`src/rtl/trm_uart_io_pkg.sv`:
```
// rtl/trm_uart_io_pkg.sv - register offsets, STATUS bit indices and FSM state encodings
package trm_uart_io_pkg;

  localparam logic [1:0] OFF_DATA   = 2'd0;
  localparam logic [1:0] OFF_STATUS = 2'd1;
  localparam logic [1:0] OFF_CTRL   = 2'd2;
  localparam logic [1:0] OFF_DIV    = 2'd3;

  localparam int ST_RX_AVAIL = 0;
  localparam int ST_TX_FULL  = 1;
  localparam int ST_TX_IDLE  = 2;
  localparam int ST_OVERRUN  = 3;
  localparam int ST_FRAME    = 4;
  localparam int ST_TX_OVF   = 5;

  localparam logic [15:0] DIV_MIN = 16'd4;

  typedef enum logic [1:0] {
    S_IDLE  = 2'd0,
    S_START = 2'd1,
    S_DATA  = 2'd2,
    S_STOP  = 2'd3
  } uart_state_t;

endpackage

```
`src/rtl/trm_sync_fifo.sv`:
```
// rtl/trm_sync_fifo.sv - DEPTH x 8 synchronous FIFO with combinational read head
module trm_sync_fifo #(
  parameter int DEPTH = 16
) (
  input  logic       clk,
  input  logic       rst,
  input  logic       push,
  input  logic [7:0] wdata,
  input  logic       pop,
  output logic [7:0] rdata,
  output logic       full,
  output logic       empty
);

  localparam int AW = $clog2(DEPTH);

  logic [7:0]  mem [DEPTH];
  logic [AW:0] wptr;
  logic [AW:0] rptr;
  logic        do_push;
  logic        do_pop;

  // Extra pointer bit distinguishes full from empty when the indices match.
  assign empty   = (wptr == rptr);
  assign full    = (wptr[AW] != rptr[AW]) && (wptr[AW-1:0] == rptr[AW-1:0]);
  assign do_pop  = pop && !empty;
  assign do_push = push && (!full || do_pop);
  assign rdata   = mem[rptr[AW-1:0]];

  always_ff @(posedge clk) begin
    if (!rst) begin
      wptr <= '0;
      rptr <= '0;
    end else begin
      if (do_push) wptr <= wptr + {{AW{1'b0}}, 1'b1};
      if (do_pop)  rptr <= rptr + {{AW{1'b0}}, 1'b1};
    end
  end

  always_ff @(posedge clk) begin
    if (do_push) mem[wptr[AW-1:0]] <= wdata;
  end

endmodule

```
`src/rtl/trm_uart_io.sv`:
```
// rtl/trm_uart_io.sv - memory-mapped UART with TX/RX FIFOs, sticky status and level irq
module trm_uart_io
  import trm_uart_io_pkg::*;
#(
  parameter logic [5:0]  ABASE   = 6'd0,
  parameter int          DEPTH   = 16,
  parameter logic [15:0] DIV_RST = 16'd434
) (
  input  logic        clk,
  input  logic        rst,
  input  logic [5:0]  ioadr,
  input  logic        iowr,
  input  logic        iord,
  input  logic [31:0] outbus,
  output logic [31:0] inbus,
  output logic        irq,
  output logic        txd,
  input  logic        rxd
);

  logic [5:0]  off;
  logic        sel;
  logic        wr_data, wr_status, wr_ctrl, wr_div, rd_pop;
  logic        phase;
  logic [1:0]  ctrl;
  logic [15:0] div;
  logic        overrun, frame_err, tx_ovf;
  logic [5:0]  status;
  logic        unused_bits;

  logic [7:0]  tx_head, rx_head;
  logic        tx_full, tx_empty, rx_full, rx_empty, tx_idle;

  uart_state_t tx_state, tx_next;
  logic [15:0] tx_cnt, tx_len;
  logic [2:0]  tx_idx;
  logic [7:0]  tx_shift;
  logic        tx_bit_end, tx_pop;

  uart_state_t rx_state, rx_next;
  logic [15:0] rx_cnt, rx_len;
  logic [2:0]  rx_idx;
  logic [7:0]  rx_shift;
  logic        rx_s1, rx_s2, rx_prev, rx_fall;
  logic        rx_sample, rx_push, rx_ferr;

  assign off         = ioadr - ABASE;
  assign sel         = (off[5:2] == 4'd0);
  assign wr_data     = iowr && sel && (off[1:0] == OFF_DATA);
  assign wr_status   = iowr && sel && (off[1:0] == OFF_STATUS);
  assign wr_ctrl     = iowr && sel && (off[1:0] == OFF_CTRL);
  assign wr_div      = iowr && sel && (off[1:0] == OFF_DIV);
  // A load spans two cycles; popping only in the second keeps inbus stable throughout.
  assign rd_pop      = iord && sel && (off[1:0] == OFF_DATA) && phase;
  assign tx_idle     = tx_empty && (tx_state == S_IDLE);
  assign unused_bits = ^outbus[31:16];

  trm_sync_fifo #(.DEPTH(DEPTH)) u_tx_fifo (
    .clk(clk), .rst(rst), .push(wr_data), .wdata(outbus[7:0]), .pop(tx_pop),
    .rdata(tx_head), .full(tx_full), .empty(tx_empty)
  );

  trm_sync_fifo #(.DEPTH(DEPTH)) u_rx_fifo (
    .clk(clk), .rst(rst), .push(rx_push), .wdata(rx_shift), .pop(rd_pop),
    .rdata(rx_head), .full(rx_full), .empty(rx_empty)
  );

  always_comb begin
    status              = '0;
    status[ST_RX_AVAIL] = !rx_empty;
    status[ST_TX_FULL]  = tx_full;
    status[ST_TX_IDLE]  = tx_idle;
    status[ST_OVERRUN]  = overrun;
    status[ST_FRAME]    = frame_err;
    status[ST_TX_OVF]   = tx_ovf;
  end

  always_comb begin
    inbus = '0;
    if (iord && sel) begin
      case (off[1:0])
        OFF_DATA:   inbus = rx_empty ? 32'd0 : {24'd0, rx_head};
        OFF_STATUS: inbus = {26'd0, status};
        OFF_CTRL:   inbus = {30'd0, ctrl};
        default:    inbus = {16'd0, div};
      endcase
    end
  end

  // Sticky sets are OR-ed after the clear so a same-cycle set survives a STATUS write.
  always_ff @(posedge clk) begin
    if (!rst) begin
      phase     <= 1'b0;
      ctrl      <= 2'd0;
      div       <= DIV_RST;
      overrun   <= 1'b0;
      frame_err <= 1'b0;
      tx_ovf    <= 1'b0;
      irq       <= 1'b0;
    end else begin
      phase     <= iord ? !phase : 1'b0;
      if (wr_ctrl) ctrl <= outbus[1:0];
      if (wr_div)  div  <= (outbus[15:0] < DIV_MIN) ? DIV_MIN : outbus[15:0];
      overrun   <= (overrun && !wr_status) || (rx_push && rx_full && !rd_pop);
      frame_err <= (frame_err && !wr_status) || rx_ferr;
      tx_ovf    <= (tx_ovf && !wr_status) || (wr_data && tx_full && !tx_pop);
      irq       <= (ctrl[0] && !rx_empty) || (ctrl[1] && tx_idle);
    end
  end

  assign tx_bit_end = (tx_cnt == tx_len - 16'd1);

  always_comb begin
    tx_next = tx_state;
    tx_pop  = 1'b0;
    case (tx_state)
      S_IDLE:  if (!tx_empty) begin
                 tx_next = S_START;
                 tx_pop  = 1'b1;
               end
      S_START: if (tx_bit_end) tx_next = S_DATA;
      S_DATA:  if (tx_bit_end && (tx_idx == 3'd7)) tx_next = S_STOP;
      default: if (tx_bit_end) tx_next = S_IDLE;
    endcase
  end

  always_ff @(posedge clk) begin
    if (!rst) tx_state <= S_IDLE;
    else      tx_state <= tx_next;
  end

  // Bit length is latched at each bit boundary so a DIV write never cuts a bit short.
  always_ff @(posedge clk) begin
    if (!rst) begin
      tx_cnt   <= '0;
      tx_len   <= DIV_RST;
      tx_idx   <= '0;
      tx_shift <= '0;
      txd      <= 1'b1;
    end else if (tx_state == S_IDLE) begin
      tx_cnt <= '0;
      tx_len <= div;
      tx_idx <= '0;
      if (tx_pop) begin
        tx_shift <= tx_head;
        txd      <= 1'b0;
      end
    end else if (tx_bit_end) begin
      tx_cnt <= '0;
      tx_len <= div;
      if (tx_state == S_START) begin
        txd <= tx_shift[0];
      end else if (tx_state == S_DATA) begin
        tx_idx   <= tx_idx + 3'd1;
        tx_shift <= {1'b0, tx_shift[7:1]};
        txd      <= (tx_idx == 3'd7) ? 1'b1 : tx_shift[1];
      end else begin
        txd <= 1'b1;
      end
    end else begin
      tx_cnt <= tx_cnt + 16'd1;
    end
  end

  always_ff @(posedge clk) begin
    if (!rst) begin
      rx_s1   <= 1'b1;
      rx_s2   <= 1'b1;
      rx_prev <= 1'b1;
    end else begin
      rx_s1   <= rxd;
      rx_s2   <= rx_s1;
      rx_prev <= rx_s2;
    end
  end

  assign rx_fall = rx_prev && !rx_s2;

  always_comb begin
    rx_next   = rx_state;
    rx_sample = 1'b0;
    rx_push   = 1'b0;
    rx_ferr   = 1'b0;
    case (rx_state)
      S_IDLE:  if (rx_fall) rx_next = S_START;
      S_START: if (rx_cnt == {1'b0, rx_len[15:1]}) begin
                 rx_sample = 1'b1;
                 rx_next   = rx_s2 ? S_IDLE : S_DATA;
               end
      S_DATA:  if (rx_cnt == rx_len - 16'd1) begin
                 rx_sample = 1'b1;
                 if (rx_idx == 3'd7) rx_next = S_STOP;
               end
      default: if (rx_cnt == rx_len - 16'd1) begin
                 rx_sample = 1'b1;
                 rx_next   = S_IDLE;
                 rx_push   = rx_s2;
                 rx_ferr   = !rx_s2;
               end
    endcase
  end

  always_ff @(posedge clk) begin
    if (!rst) rx_state <= S_IDLE;
    else      rx_state <= rx_next;
  end

  always_ff @(posedge clk) begin
    if (!rst) begin
      rx_cnt   <= '0;
      rx_len   <= DIV_RST;
      rx_idx   <= '0;
      rx_shift <= '0;
    end else if ((rx_state == S_IDLE) || rx_sample) begin
      rx_cnt <= '0;
      rx_len <= div;
      if (rx_state == S_DATA) begin
        rx_shift <= {rx_s2, rx_shift[7:1]};
        rx_idx   <= rx_idx + 3'd1;
      end else begin
        rx_idx <= '0;
      end
    end else begin
      rx_cnt <= rx_cnt + 16'd1;
    end
  end

endmodule

```
`config.mk`:
```
export PLATFORM = asap7
export DESIGN_NAME = trm_uart_io
export DESIGN_NICKNAME = d
export VERILOG_FILES = /design/src/rtl/trm_uart_io_pkg.sv /design/src/rtl/trm_sync_fifo.sv /design/src/rtl/trm_uart_io.sv
export SDC_FILE = /design/constraint.sdc
export NUM_CORES = 1
export LEC_CHECK = 0
export BUFFER_PORTS_ARGS = -buffer_cell BUFx2_ASAP7_75t_R
export CORE_AREA = 1 1 23.2 23.4
export CORNER = BC
export DETAILED_ROUTE_END_ITERATION = 10
export DIE_AREA = 0 0 24.2 24.4
export PLACE_DENSITY_LB_ADDON = 0.08
export RECOVER_POWER = 50
export SYNTH_ARGS = -nofsm -noshare
export SYNTH_HDL_FRONTEND = slang
export SYNTH_HIERARCHICAL = 1
export SYNTH_MINIMUM_KEEP_SIZE = 0
export SYNTH_SLANG_ARGS = --single-unit
```
`constraint.sdc`:
```
# times in ps, capacitances in fF
create_clock -name clk -period 490 [get_ports clk]
set_clock_uncertainty 10 [all_clocks]
set_input_delay 73.5 -clock clk [delete_from_list [all_inputs] [get_ports clk]]
set_output_delay 73.5 -clock clk [all_outputs]
set_load 3 [all_outputs]
```
### After elaboration in Yosys (flattened, before gate mapping)

Memory sizes are Yosys's and may differ from the RTL's. A register that Yosys moved wholly into a read port is not among the register bits.
Cells that the tools add are included.

* bits in registers: 137
* output and inout port bits: 34
* word-level logic and storage cells: 175
* memory bits (writable): 256
* memories kept: 2
* bits of input ports: 43

* magnitude comparators: 1
* bitwise operators: 2
* muxes and demuxes: 47
* reductions and logical operators: 61
* equal/unequal tests: 27
* add/subtract/negate cells: 10

Memory list
* u_rx_fifo.mem: depth 16, width 8, rd ports 1, clocked after Yosys merged registers in 1, write ports 1, line trm_sync_fifo.sv:17 `logic [7:0] mem [DEPTH];`
* u_tx_fifo.mem: depth 16, width 8, rd ports 1, clocked after Yosys merged registers in 1, write ports 1, line trm_sync_fifo.sv:17

Operators with widths (number)
* $mux 16: 4
* $mux 8: 6
* $pmux 16 s3: 1
* $add 16x1->16 const B: 2
* $eq 16x16->1: 2
* $sub 16x1->16 const B: 2
* $logic_and 1x1->1: 26
* $add 5x1->5 const B: 4
* $mux 2: 10
* $mux 1: 18
* $ne 2x2->1 const B: 9
* $eq 16x15->1: 1
* $lt 16x3->1 const B: 1
* $mux 4: 4
* $pmux 2 s3: 2
* $eq 5x5->1: 2
* $logic_not 1->1: 9
* $eq 2x2->1 const B: 4
* $eq 4x4->1: 2
* $reduce_and 4->1: 2
* $logic_or 1x1->1: 7
* $add 3x1->3 const B: 2
* $eq 2x1->1 const B: 3
* $eq 3x3->1 const B: 2
* 13 further kinds: 23

### Depth between registers and ports, before layout

Gate-level depths: netlist (run 1).

* word-level depth: 9
* depth in mapped cells: 15
* mapped depth without buffers: 11

### By module

Netlist (run 1), hierarchy kept.

Modules (own cells, without submodules)
* trm_sync_fifo: instances 2, cells an instance 783, seq. area each 41.407 µm², area each 100.077 µm²
* trm_uart_io: instances 1, cells an instance 820, seq. area each 34.117 µm², area each 106.842 µm²

### Worst setup path before layout (run 1)

OpenSTA, ideal clock, no wires.

* path kind: register -> register
* start: reg rx_len[2]
* end: mem u_rx_fifo.mem[2][5]
* buffers on the path: 4
* library setup time: 15.1 ps
* setup slack: 109.6 ps
* data required time: 464.9 ps
* stages on the path, launching flop included: 16
* clock period less this slack: 380.4 ps
* arrival: 355.4 ps
* path through: DFFHQNx1 BUFx6f AND4x1 XNOR2x2 OR4x1 INVx1 AND5x1 AND4x1 INVx1 BUFx2 OR4x1 AO21x1 BUFx2 BUFx2 NAND2x1 OA21x2

* cells in the longest elaborated chain, start to end: 7

Ends and longest elaborated chain
* start, declared: line trm_uart_io.sv:41 `logic [15:0] rx_cnt, rx_len;`
* start signal, assigned: line trm_uart_io.sv:216 `rx_len <= div;`
* $sub 16x1->16: line trm_uart_io.sv:194 `default: if (rx_cnt == rx_len - 16'd1) begin`
* $eq 16x16->1: line trm_uart_io.sv:194
* $mux 1: line trm_uart_io.sv:194
* $mux 1: line trm_uart_io.sv:184 `case (rx_state)`
* net rx_push: line trm_uart_io.sv:45 `logic rx_sample, rx_push, rx_ferr;`
* $logic_and 1x1->1: line trm_sync_fifo.sv:27 `assign do_push = push && (!full || do_pop);`
* $mux 1: line trm_sync_fifo.sv:41 `if (do_push) mem[wptr[AW-1:0]] <= wdata;`
* $mux 1 (implied by the code): line trm_sync_fifo.sv:41
* end, declared: line trm_sync_fifo.sv:17

The timed path passes the listed nets, and every way through them passes these cells.

==> results.json, run 1 <==
{
  "status": "completed",
  "worstSetupPathType": "flop to output port",
  "power_frac_seq": 0.556,
  "fin_setup_tns_ps": 0,
  "drv_slew": 0,
  "netlist.area_leader.share": 0.3809,
  "clkSinkCount": 401,
  "synth_cell_types": 42,
  "reg2reg_slack_ps": 50,
  "ys_ff_latch": 401,
  "p_int_w": 0.001761,
  "via_per_inst": 8.220,
  "start_util": 0.6263,
  "gp_congestion": 0.5758,
  "worstPathArrival_ps": 368,
  "grt_pass1_wl_um": 9146,
  "dp_hpwl_um": 3938,
  "drv_cap": 0,
  "ys.flop_type": "DFFHQNx1",
  "hold_path_class": "input port to flop",
  "pwr-share-clk": 0.402,
  "synth_top_cell_by_area": "DFFHQNx1",
  "final_nets": 2315,
  "comb_power_share": 0.041,
  "period_share": 0.9205,
  "path_depth": 8,
  "cts_tree": "built",
  "yosysSeqAreaShare": 0.3809,
  "fmax_mhz": 2217,
  "reg2reg_to": "u_rx_fifo/wptr[4]$_SDFFE_PN0P_",
  "num_rows": 82,
  "ctsResizeCount": 0,
  "fin_crit_ps": 451.1,
  "min_path_cells": 2,
  "clk_latency_ps": 72,
  "swShare": 0.2174,
  "clk_pin_slew_ps": 17,
  "antenna-diode-count": 0,
  "fp.dieH_um": 24.40,
  "drt_first_pass_iters": 4,
  "root_buffer": "BUFx8",
  "drc": 0,
  "path_buf_inv": 2,
  "postSynthCellCount": 2386,
  "crit_family": "compound AO/OA/AOI/OAI gates",
  "total_power_w": 0.002250,
  "endpoint": "inbus[5]",
  "worstPathRequired_ps": 407,
  "ys_top_cells_by_area": "DFFHQNx1 (38%), NAND2x1 (12%), OA21x2 (7.7%), OA211x2 (6.8%), BUFx2 (3.5%)",
  "cts-buffers-inserted": 22,
  "cp_cell_sequence": "BUFx3 > OA211x2 > OA33x2 > AND3x1 > AO22x1 > AO22x1 > AND2x2 > BUFx2",
  "die_area_sq_um": 590.5,
  "irDropWorstVdd_mv": 3.634,
  "numPortBuffers": 44,
  "wl_um": 5892,
  "drtAntennaViolNets": 0,
  "grt_usage": 0.1170,
  "r2r_start": "rx_len[2]$_SDFFE_PN0P_",
  "routedWlPerCell_um": 2.407,
  "ioPinCount": 77,
  "rsz0062_at_grt": "no",
  "die_w_um": 24.20,
  "design.core.area_sq_um": 490.2,
  "ys_warn_count": 34,
  "netlist_area_sq_um": 307.0,
  "drt_iter0_markers": 456,
  "cp_max_fo": 53,
  "grt_pass1_vias": 17770,
  "grt-ovfl-total": 0,
  "grt_max_degree": 96,
  "cp-end-kind": "output port",
  "crit_top_cell": "AO22x1",
  "ctsHoldBuffers": 0,
  "power.density_nw_per_um2": 7335,
  "finalHoldViolCount": 0,
  "crit_slowest_cell": "OA211x2",
  "yosysMostFrequentCell": "NAND2x1",
  "clockBufferDepth": 3,
  "layout-drive-gt1-share": 0.3025,
  "max_stage_delay_ps": 62,
  "ys_async_sr_fraction": 0,
  "relSlewSlack": 0.03688,
  "leakage_nw": 214.5,
  "cts_max_level": 1,
  "synth_area_per_cell_sq_um": 0.1287,
  "r2r_cells": 11,
  "synth_common_cells": "NAND2x1 (404), DFFHQNx1 (401), OA21x2 (233)",
  "critPathLaunchType": "flop",
  "worst_slew_pin_slew_ps": 308.2,
  "setup_violations": 0,
  "postCtsSetupRepairBufs": 0,
  "syn2layout_area_growth_pct": -0.06645,
  "via_count": 20122,
  "p_sw_w": 0.0004893
}
==> cell families after synthesis <==
family	count (synthesis)	share of synthesized area
simple gates	810	0.2453
compound gates	645	0.2334
buf+inv	439	0.09285
flops	401	0.3809
xor+xnor	90	0.04749
other cells	1	0.0001425
==> per-stage QoR <==
stage	instance area (sq um)	std cells	utilization	setup slack, ps	hold WS (ps)
after floorplan	307.7	2401	-	109.6	20.38
after global placement	298.6	2412	0.6091	70.80	20.93
after detailed placement	298.6	2412	0.6091	67.45	20.83
after CTS	307.2	2448	0.6267	56.68	1.975
after global routing	306.8	2448	0.6259	32.79	0.5701
final	306.8	2448	0.6259	38.94	4.917
==> flip-flops by register name, indices dropped and copies added (netlist names), 3 cells and up, named ones only <==
signal          count
u_rx_fifo/mem     128
tx_idx              3
rx_shift            8
tx_len             16
tx_cnt             16
u_rx_fifo/wptr      5
rx_cnt             16
div                16
rx_len             16
rx_idx              3
u_tx_fifo/wptr      5
tx_shift            8
u_tx_fifo/mem     128
u_tx_fifo/rptr      5
u_rx_fifo/rptr      5
==> layout make-up <==
type | count | area [sq um]
Tie cell | 16 | 0.6998
Tap cell | 164 | 4.782
Inverter | 229 | 10.02
Clock inverter | 4 | 0.3208
Clock buffer | 32 | 8.281
Sequential cell | 401 | 117.0
Multi-Input combinational cell | 1545 | 161.2
Timing Repair Buffer | 57 | 4.491
Fill cell | 2521 | 183.4
==> worst min-delay path by stage <==
| stage | start | to | slack (ps) |
|---|---|---|---|
| 2_1_floorplan | rx_s1$_SDFF_PN1_ | rx_s2$_SDFF_PN1_ | 20 |
| 3_3_place_gp | rx_s1$_SDFF_PN1_ | rx_s2$_SDFF_PN1_ | 21 |
| 3_5_place_dp | rx_s1$_SDFF_PN1_ | rx_s2$_SDFF_PN1_ | 21 |
| 4_1_cts | iord | phase$_SDFF_PN0_ | 2 |
| 5_1_grt | rxd | rx_s1$_SDFF_PN1_ | 0.6 |
| 6_report | rxd | rx_s1$_SDFF_PN1_ | 5 |
==> per-layer routing <==
layer,vias to the layer above,wire [um],GRT usage
M5,0,84,0.01348
M4,94,548,0.02489
M3,1054,2809,0.2330
M7,-,0,0
M6,0,0,0
M2,11092,2450,0.2978
M1,7882,-,-
==> worst reg2reg max path: stages (launching register included) <==
cell and delay (ps):
DFFHQNx1 56, AND5x1 56, AND2x2 26, AND4x1 21, OR3x1 14, AND5x1 34, AND4x1 35, INVx1 29
OR5x1 37, AO21x1 58, XOR2x1 38, AND2x2 19
==> layout by cell type, fill, tap and decap left out, drive strengths merged <==
master / instances
XNOR2: 54
AO221: 1
NOR2: 23
OR3: 45
AOI221: 10
OA31: 2
AOI22: 3
AND2: 52
AO32: 8
OA33: 17
AO31: 3
AND5: 17
OA222: 1
AOI211: 18
NAND2: 409
NAND3: 5
TIELO: 16
XOR2: 36
AND3: 121
AO21: 118
OR5: 20
BUF: 89
AO22: 7
OR4: 43
NOR3: 11
OA21: 233
OA211: 178
OAI21: 27
AOI21: 19
DFFHQN: 401
INV: 233
OR2: 20
AND4: 44
==> power by group through the flow <==
stage | logic (W) | registers (W) | clock network (W)
detailed placement | 0.0000930 | 0.00129 | 0
global route | 0.0000971 | 0.00125 | 0.000947
global placement | 0.0000924 | 0.00129 | 0
CTS | 0.0000933 | 0.00125 | 0.000913
floorplan | 0.0000829 | 0.00129 | 0
finish | 0.0000932 | 0.00125 | 0.000906
Power figures use the tool's default switching activity.
==> inputs of run 2 (changes only) <==
Settings changed: CORE_AREA 1 1 23.2 23.4 to 1 1 24.4 22.3, DIE_AREA 0 0 24.2 24.4 to 0 0 25.4 23.3.
==> results.json, run 2 (synthesis gave the netlist of run 1 again) <==
{
  "worstPathArrival_ps": 387,
  "final_cell_mix": "NAND2x1 (405), DFFHQNx1 (398), OA21x2 (233)",
  "fmax_mhz": 2126,
  "grt_usage": 0.1162,
  "leakage_nw": 214.6,
  "setup_violations": 0,
  "drv_cap": 0,
  "post-place-ws_ps": 75.33,
  "cts_max_level": 1,
  "ctsHoldBuffers": 0,
  "cp_cell_sequence": "INVx1 > OA211x2 > OA33x2 > AND3x1 > AO22x1 > AO22x1 > AND2x2 > BUFx2",
  "crit_top_cell": "AO22x1",
  "grt_max_degree": 72,
  "num_rows": 78,
  "final_common_cell": "NAND2x1",
  "irDropWorstVdd_mv": 3.695,
  "wl_um": 5876,
  "gp_congestion": 0.5930,
  "cp_max_fo": 31,
  "via_count": 20272,
  "worstSetupPathType": "flop to output port",
  "cts-buffers-inserted": 21,
  "via_per_inst": 8.301,
  "cts_tree": "built",
  "start_util": 0.6249,
  "critPathLaunchType": "flop",
  "design.core.area_sq_um": 491.3,
  "grt_pass1_vias": 17726,
  "grt-ovfl-total": 0,
  "hold_path_class": "input port to flop",
  "root_buffer": "BUFx8",
  "drc": 0,
  "fin_setup_tns_ps": 0,
  "drtAntennaViolNets": 0,
  "ioPinCount": 77,
  "fill_cells": 2579,
  "period_share": 0.9598,
  "routedWlPerCell_um": 2.406,
  "rsz0062_at_grt": "no",
  "clkSinkCount": 401,
  "max_stage_delay_ps": 79,
  "fin_crit_ps": 470.3,
  "postLayoutSetupSlackWorst_ps": 19.68,
  "dp_hpwl_um": 3939,
  "drt_first_pass_iters": 4,
  "worst_slew_pin_slew_ps": 255.6,
  "finalHoldViolCount": 0,
  "die_area_sq_um": 591.8,
  "numPortBuffers": 44,
  "status": "completed",
  "clk_pin_slew_ps": 16,
  "cp-end-kind": "output port",
  "crit_slowest_cell": "DFFHQNx2",
  "path_buf_inv": 2,
  "drt_iter0_markers": 549,
  "antenna-diode-count": 0,
  "relSlewSlack": 0.2012,
  "ctsResizeCount": 0,
  "syn2layout_area_growth_pct": -0.02834,
  "power.density_nw_per_um2": 7342,
  "postCtsSetupRepairBufs": 0,
  "clk_latency_ps": 72,
  "worstPathRequired_ps": 407,
  "layout-drive-gt1-share": 0.3036,
  "clockBufferDepth": 3,
  "grt_pass1_wl_um": 9150,
  "fp.dieH_um": 23.30,
  "crit_family": "compound AO/OA/AOI/OAI gates",
  "die_w_um": 25.40,
  "drv_slew": 0,
  "final_nets": 2315
}
-- run 2: cell count changes in the layout (fill, tap and decap cells not counted), moves of 2 or more --
| cell | change |
|---|---|
| BUFx4f | +7 |
| BUFx16f | -2 |
| BUFx24 | +2 |
| BUFx12 | -3 |
-- run 2: report_power, final --
group / total, W / switching [W] / internal (W)
clock network: 0.000910 / 0.000429 / 0.000481
logic: 0.0000927 / 0.0000508 / 0.0000417
registers: 0.00125 / 0.00000892 / 0.00124
total: 0.00225 / 0.000489 / 0.00176
-- run 2: path summary, 6_finish.rpt --
kind                            depth (start not counted)              startpoint                            end  slack, ps
worst min register to register                          1        rx_s1$_SDFF_PN1_               rx_s2$_SDFF_PN1_         21
worst max-delay path                                    8                    flop                       inbus[5]         20
worst max register to register                         12  rx_len[2]$_SDFFE_PN0P_  u_rx_fifo/mem[7][7]$_DFFE_PP_         63
worst min-delay path                                    2                    iord               phase$_SDFF_PN0_          5
-- run 2: stage by stage --
step                power (W)  std cells    util  cell area, sq um  hold WS, ps
floorplan            0.001375       2401       -             307.7        20.38
global placement     0.001387       2405  0.6073             298.4        21.79
detailed placement   0.001387       2405  0.6073             298.4        21.23
CTS                  0.002263       2442  0.6251             307.1        2.483
global route         0.002296       2442  0.6247             306.9       0.6426
finish               0.002253       2442  0.6247             306.9        4.653
-- run 2: layout make-up --
class | instances | area (sq um) | area share
clock buffer | 35 | 8.558 | 0.02789
clock inverter | 2 | 0.1458 | 0.0004751
inverter | 229 | 10.02 | 0.03264
multi-input combinational | 1545 | 161.4 | 0.5259
sequential | 401 | 117.0 | 0.3811
tap | 156 | 4.549 | 0.01482
tie | 16 | 0.6998 | 0.002280
timing repair buffer | 58 | 4.564 | 0.01487
-- run 2: layer usage --
layer  track usage  vias up  wire, um
M1               -     7885         -
M2          0.3045    11255      2548
M3          0.2288     1065      2751
M4         0.01958       67       487
M5         0.01234        0        88
M6               0        0         0
M7               0        -         0
